[src/rtl/imem_fetch_ctrl.sv]
// rtl/imem_fetch_ctrl.sv - instruction fetch sequencer feeding decode through a small FIFO
// Optional FETCH_PERF_EN adds a saturating enqueue counter on perf_fetch_cnt.
module imem_fetch_ctrl #(
    parameter logic [31:0] RESET_PC = 32'h0000_0000,
    parameter int          DEPTH    = 2,
    parameter logic [31:0] LIMIT    = 32'h0000_1000
) (
    input  logic        clk,
    input  logic        rst,
    output logic [31:0] imem_addr,
    input  logic [31:0] imem_rdata,
    output logic        instr_valid,
    input  logic        instr_ready,
    output logic [31:0] instr_data,
    output logic [31:0] instr_pc,
    input  logic        redirect_valid,
    input  logic [31:0] redirect_pc,
    output logic        fetch_idle,
    output logic [31:0] perf_fetch_cnt
);

    localparam int AW = $clog2(DEPTH);
    localparam logic [AW:0] CNT_FULL = (AW + 1)'(DEPTH);

    typedef enum logic [1:0] {
        ST_BOOT,
        ST_RUN,
        ST_DRAIN
    } state_t;

    state_t        r_state;
    state_t        w_state_nxt;
    logic [31:0]   r_fetch_pc;
    logic [31:0]   r_pc_mem   [DEPTH];
    logic [31:0]   r_data_mem [DEPTH];
    logic [AW-1:0] r_wr_ptr;
    logic [AW-1:0] r_rd_ptr;
    logic [AW:0]   r_count;

    logic [31:0]   w_fetch_pc_inc;
    logic [31:0]   w_redirect_pc;
    logic          w_full;
    logic          w_pop;
    logic          w_push_ok;
    logic          w_push;

    assign w_fetch_pc_inc = r_fetch_pc + 32'd4;
    assign w_redirect_pc  = redirect_pc & ~32'h0000_0003;
    assign w_full         = (r_count == CNT_FULL);
    assign w_pop          = instr_valid && instr_ready;
    assign w_push_ok      = !w_full || w_pop;
    assign w_push         = (r_state == ST_RUN) && w_push_ok && !redirect_valid;

    assign imem_addr   = r_fetch_pc;
    assign instr_valid = (r_count != '0);
    assign instr_data  = instr_valid ? r_data_mem[r_rd_ptr] : 32'h0;
    assign instr_pc    = instr_valid ? r_pc_mem[r_rd_ptr]   : 32'h0;
    assign fetch_idle  = (r_state == ST_BOOT) || (r_state == ST_DRAIN);

    always_ff @(posedge clk) begin
        if (rst) begin
            r_state <= ST_BOOT;
        end else begin
            r_state <= w_state_nxt;
        end
    end

    always_comb begin
        w_state_nxt = r_state;
        if (redirect_valid) begin
            w_state_nxt = (w_redirect_pc >= LIMIT) ? ST_DRAIN : ST_RUN;
        end else begin
            case (r_state)
                ST_BOOT:  w_state_nxt = ST_RUN;
                ST_RUN:   if (w_push && (w_fetch_pc_inc == LIMIT)) w_state_nxt = ST_DRAIN;
                ST_DRAIN: w_state_nxt = ST_DRAIN;
                default:  w_state_nxt = ST_BOOT;
            endcase
        end
    end

    // A redirect flushes everything; a handshake in the same cycle is simply absorbed by the flush.
    always_ff @(posedge clk) begin
        if (rst) begin
            r_fetch_pc <= RESET_PC;
            r_wr_ptr   <= '0;
            r_rd_ptr   <= '0;
            r_count    <= '0;
        end else if (redirect_valid) begin
            r_fetch_pc <= w_redirect_pc;
            r_wr_ptr   <= '0;
            r_rd_ptr   <= '0;
            r_count    <= '0;
        end else begin
            if (w_push) begin
                r_fetch_pc <= w_fetch_pc_inc;
                r_wr_ptr   <= r_wr_ptr + 1'b1;
            end
            if (w_pop) begin
                r_rd_ptr <= r_rd_ptr + 1'b1;
            end
            case ({w_push, w_pop})
                2'b10:   r_count <= r_count + 1'b1;
                2'b01:   r_count <= r_count - 1'b1;
                default: r_count <= r_count;
            endcase
        end
    end

    // Storage needs no reset: outputs are masked whenever the FIFO is empty.
    always_ff @(posedge clk) begin
        if (w_push) begin
            r_pc_mem[r_wr_ptr]   <= r_fetch_pc;
            r_data_mem[r_wr_ptr] <= imem_rdata;
        end
    end

`ifdef FETCH_PERF_EN
    logic [31:0] r_perf_cnt;

    always_ff @(posedge clk) begin
        if (rst) begin
            r_perf_cnt <= 32'h0;
        end else if (w_push && (r_perf_cnt != 32'hFFFF_FFFF)) begin
            r_perf_cnt <= r_perf_cnt + 32'd1;
        end
    end

    assign perf_fetch_cnt = r_perf_cnt;
`else
    assign perf_fetch_cnt = 32'h0;
`endif

endmodule
[config.mk]
export PLATFORM = ihp-sg13g2
export DESIGN_NAME = imem_fetch_ctrl
export DESIGN_NICKNAME = d
export VERILOG_FILES = /design/src/rtl/imem_fetch_ctrl.sv
export SDC_FILE = /design/constraint.sdc
export NUM_CORES = 1
export LEC_CHECK = 0
export ABC_AREA = 1
export BUFFER_PORTS_ARGS = -buffer_cell sg13g2_buf_2
export CAP_MARGIN = 10
export CELL_PAD_IN_SITES_DETAIL_PLACEMENT = 1
export CELL_PAD_IN_SITES_GLOBAL_PLACEMENT = 1
export CORE_MARGIN = 30
export CORE_UTILIZATION = 43
export CTS_BUF_LIST = sg13g2_buf_4
export DETAILED_ROUTE_END_ITERATION = 8
export PLACE_DENSITY = 0.87
export SLEW_MARGIN = 20
export SYNTH_ARGS = -nofsm -noshare
export SYNTH_HDL_FRONTEND = slang
export SYNTH_SLANG_ARGS = --single-unit
[constraint.sdc]
create_clock -name clk -period 3 [get_ports clk]
set_input_delay 0 -clock clk [delete_from_list [all_inputs] [get_ports clk]]
set_output_delay 0 -clock clk [all_outputs]
set_load 0.03 [all_outputs]
==> qor.yml <==
grt_pass1_vias: 8219
startpoint_type: "flip-flop"
cts_root_buf: "buf_4"
hpwl_mm: 29.2
grt_max_degree: 17
cp_num_buf_inv: 0
finClkSkew_ns: 0.0210
hold_viol: 0
tightest_slew_ns: 0.439
fin_nets: 1483
remaining_drc_errors: 0
crit_arrival_ns: 3.05
min_path_type: "input pin to flip-flop"
cts-buffers-inserted: 49
crit_family: "simple AND/OR/NAND/NOR gates"
drt_first_pass_iters: 5
viasPerCell: 5.51
post-route-cell-area_mm2: 0.0191
violations: "fanout limit"
fanout_violations: 1
cts_tree: "done"
slew_viol_final: 0
insertedDiodeCount: 0
drtIter0Drc: 416
holdPathStages: 6
synth_cell_types: 28
start_util: 0.437
antenna_found_initial: 0
wl_metal3_mm: 16.3
synth_seq_cells: 161
wl_metal4_mm: 1.76
fin_crit_ns: 2.78
die_w_um: 244
fill_cells: 2355
gr-total-overflow: 0
area_delta_synth_final_pct: 31.7
syn_area_per_cell_um2: 15.3
place_area_mm2: 0.0173
path_cells: "nand2_2, nor3_2, nand4_1, nor3_2, nand3_1, nor3_1, nand3_1, xnor2_1, nor2_1, nand2_1, nor2_1, nand3_1, nor2b_1, nand3_1, nor2_2, nand2_2, nand2_2, nand2_2, nor2_2"
slowest_delay_ns: 0.28
antenna_left: 0
maxSlewHeadroom: 0.825
place.gp.congestion: 0.522
clock_sinks: 161
grt_util_all_layers: 0.0875
port_buffers: 159
grt_pass1_wl_mm: 59.0
synth_cells: 950
p_leak_nw: 829
drive_gt1_frac: 0.162
wire_per_inst_um: 28.2
critical_path_required_ns: 3.27
p_total_mw: 5.11
multi_input_area_mm2: 0.00528
final.setup.worst_slack_ns: 0.225
timing.fmax_mhz: 360
clkLatencyLatePin_ns: 0.41
cts_buffer_depth: 3
reg2reg_depth: 19
critPathMaxFanout: 5
htreeDepth: 5
pin_count: 198
final_cells: 1414
ir_worst_vdd_v: 0.00636
synth.yosys.warnings: 1
vias: 7786
setup_violations: 0
wl_mm: 39.9
die-height_um: 244
min_to: "r_state[0]$_SDFFE_PP0P_"
critPathKind: "flip-flop to flip-flop"
r2r_start: "imem_addr[3]$_SDFFE_PP0P_"
netlist_area_mm2: 0.0145
post-route-period-util: 0.925
status: "finished with violations"
power_density_mw_per_mm2: 267
worstSetupEndpointType: "flip-flop"
core.rowCount: 48
regToRegSetupSlack_ns: 0.22
yosysSeqAreaShare: 0.543
wl_metal2_mm: 21.8
clk_pin_slew_ns: 0.04
crit_slowest_cell: "nor3_1"
max_cap_viol_count: 0
register_area_mm2: 0.00789
pre_cts_ws_ns: 0.158
num_tap_cells: 0
dp.cells: 1292
postLayoutCoreUtil: 0.575
dieArea_mm2: 0.0595
r2r-end: "r_state[1]$_SDFFE_PP0P_"
hold_start: "redirect_pc[21]"
design.core.area_mm2: 0.0333
-- worst max-delay path by stage --
stage / startpoint / to / slack [ns] / depth (start not counted)
6_report: imem_addr[3]$_SDFFE_PP0P_ / r_state[1]$_SDFFE_PP0P_ / 0.22 / 19
5_1_grt: imem_addr[3]$_SDFFE_PP0P_ / r_state[1]$_SDFFE_PP0P_ / -0.05 / 20
4_1_cts: imem_addr[3]$_SDFFE_PP0P_ / r_state[1]$_SDFFE_PP0P_ / 0.11 / 17
3_5_place_dp: imem_addr[3]$_SDFFE_PP0P_ / r_state[1]$_SDFFE_PP0P_ / 0.16 / 17
3_3_place_gp: imem_addr[3]$_SDFFE_PP0P_ / r_state[1]$_SDFFE_PP0P_ / 0.34 / 17
2_1_floorplan: imem_addr[3]$_SDFFE_PP0P_ / r_state[1]$_SDFFE_PP0P_ / 0.61 / 17
-- cell usage after synthesis, drive strengths merged --
library cell	n	area share
a21o	2	0.0017
a21oi	94	0.059
a221oi	3	0.0030
a22oi	27	0.020
and2	1	0.00062
buf	98	0.050
dfrbpq	161	0.54
inv	115	0.043
mux2	24	0.030
nand2	162	0.082
nand2b	1	0.00062
nand3	30	0.019
nand3b	3	0.0026
nand4	5	0.0037
nor2	27	0.015
nor2b	2	0.0012
nor3	12	0.0090
nor4	6	0.0045
o21ai	169	0.11
tiehi	1	0.00050
tielo	1	0.00050
xnor2	6	0.0060
-- worst register-to-register path, stage delays in order (launching register included) --
cell and delay, ns:
dfrbpq_1 0.24, nand2_2 0.11, nor3_2 0.18, nand4_1 0.28, nor3_2 0.22, nand3_1 0.20
nor3_1 0.28, nand3_1 0.22, xnor2_1 0.17, nor2_1 0.10, nand2_1 0.09, nor2_1 0.07
nand3_1 0.08, nor2b_1 0.07, nand3_1 0.10, nor2_2 0.07, nand2_2 0.05, nand2_2 0.04
nand2_2 0.05, nor2_2 0.04
-- layout make-up --
| class | instances | share of cell area |
|---|---|---|
| inverter | 115 | 0.0330 |
| clock inverter | 1 | 0.000284 |
| tie | 197 | 0.0747 |
| clock buffer | 49 | 0.0372 |
| multi-input combinational | 574 | 0.276 |
| sequential | 161 | 0.412 |
| timing repair buffer | 317 | 0.167 |
-- registers in the layout (all words and copies together), names as in the netlist, named ones only --
signal and cells:
r_data_mem 64, r_rd_ptr 1, r_pc_mem 60, imem_addr 30, r_state 2, r_wr_ptr 1, r_count 2
-- metal layers --
metal / track usage / share of wire / vias up
Metal5: 0 / 0.00025 / -
Metal4: 0.00288 / 0.044 / 2
Metal3: 0.130 / 0.41 / 192
Metal2: 0.228 / 0.55 / 3616
Metal1: - / - / 3976
-- kinds of logic after synthesis --
logic type / after synthesis / share of synthesized area
AOI/OAI and AO/OA: 295 / 0.189
and+or+nand+nor: 249 / 0.138
buffers and inverters: 213 / 0.0935
DFF: 161 / 0.543
muxes: 24 / 0.0300
xor gates and xnor gates: 6 / 0.00599
other: 2 / 0.000999
-- layout by cell type (no fill, tap or decap) --
| cell | instances |
|---|---|
| o21ai_1 | 169 |
| buf_2 | 164 |
| dfrbpq_1 | 161 |
| tiehi | 161 |
| nand2_1 | 157 |
| inv_1 | 113 |
| a21oi_1 | 94 |
| buf_1 | 87 |
| dlygate4sd3_1 | 66 |
| buf_4 | 49 |
| tielo | 36 |
| nand3_1 | 30 |
| a22oi_1 | 27 |
| mux2_1 | 24 |
| nor2_1 | 22 |
| nor3_1 | 9 |
| xnor2_1 | 6 |
| nor4_1 | 6 |
| nand2_2 | 5 |
| nand4_1 | 5 |
| nor2_2 | 5 |
| inv_2 | 3 |
| a221oi_1 | 3 |
| nor3_2 | 3 |
| nand3b_1 | 3 |
| nor2b_1 | 2 |
| a21o_1 | 2 |
| and2_1 | 1 |
| nand2b_1 | 1 |
-- timing repair --
item                                    CTS  global route
endpoints found under the setup margin    0             4
endpoints found under the hold margin    98             0
setup buffers                             0             6
hold buffers                             66             0
gates resized for setup                   0             0
-- where the power goes --
| part | internal [mW] | switching (mW) | total [mW] |
|---|---|---|---|
| registers | 3.29 | 0.111 | 3.40 |
| clock network | 0.598 | 0.565 | 1.16 |
| logic | 0.228 | 0.312 | 0.540 |
| total | 4.12 | 0.988 | 5.11 |
-- stage by stage --
stage | setup TNS [ns] | hold WS, ns
finish | 0 | 0.0491
global route | -0.0788 | 0.0302
CTS | 0 | 0.0261
detailed placement | 0 | 0.159
global placement | 0 | 0.152
floorplan | 0 | 0.0994
(Power assumes the default switching activity.)
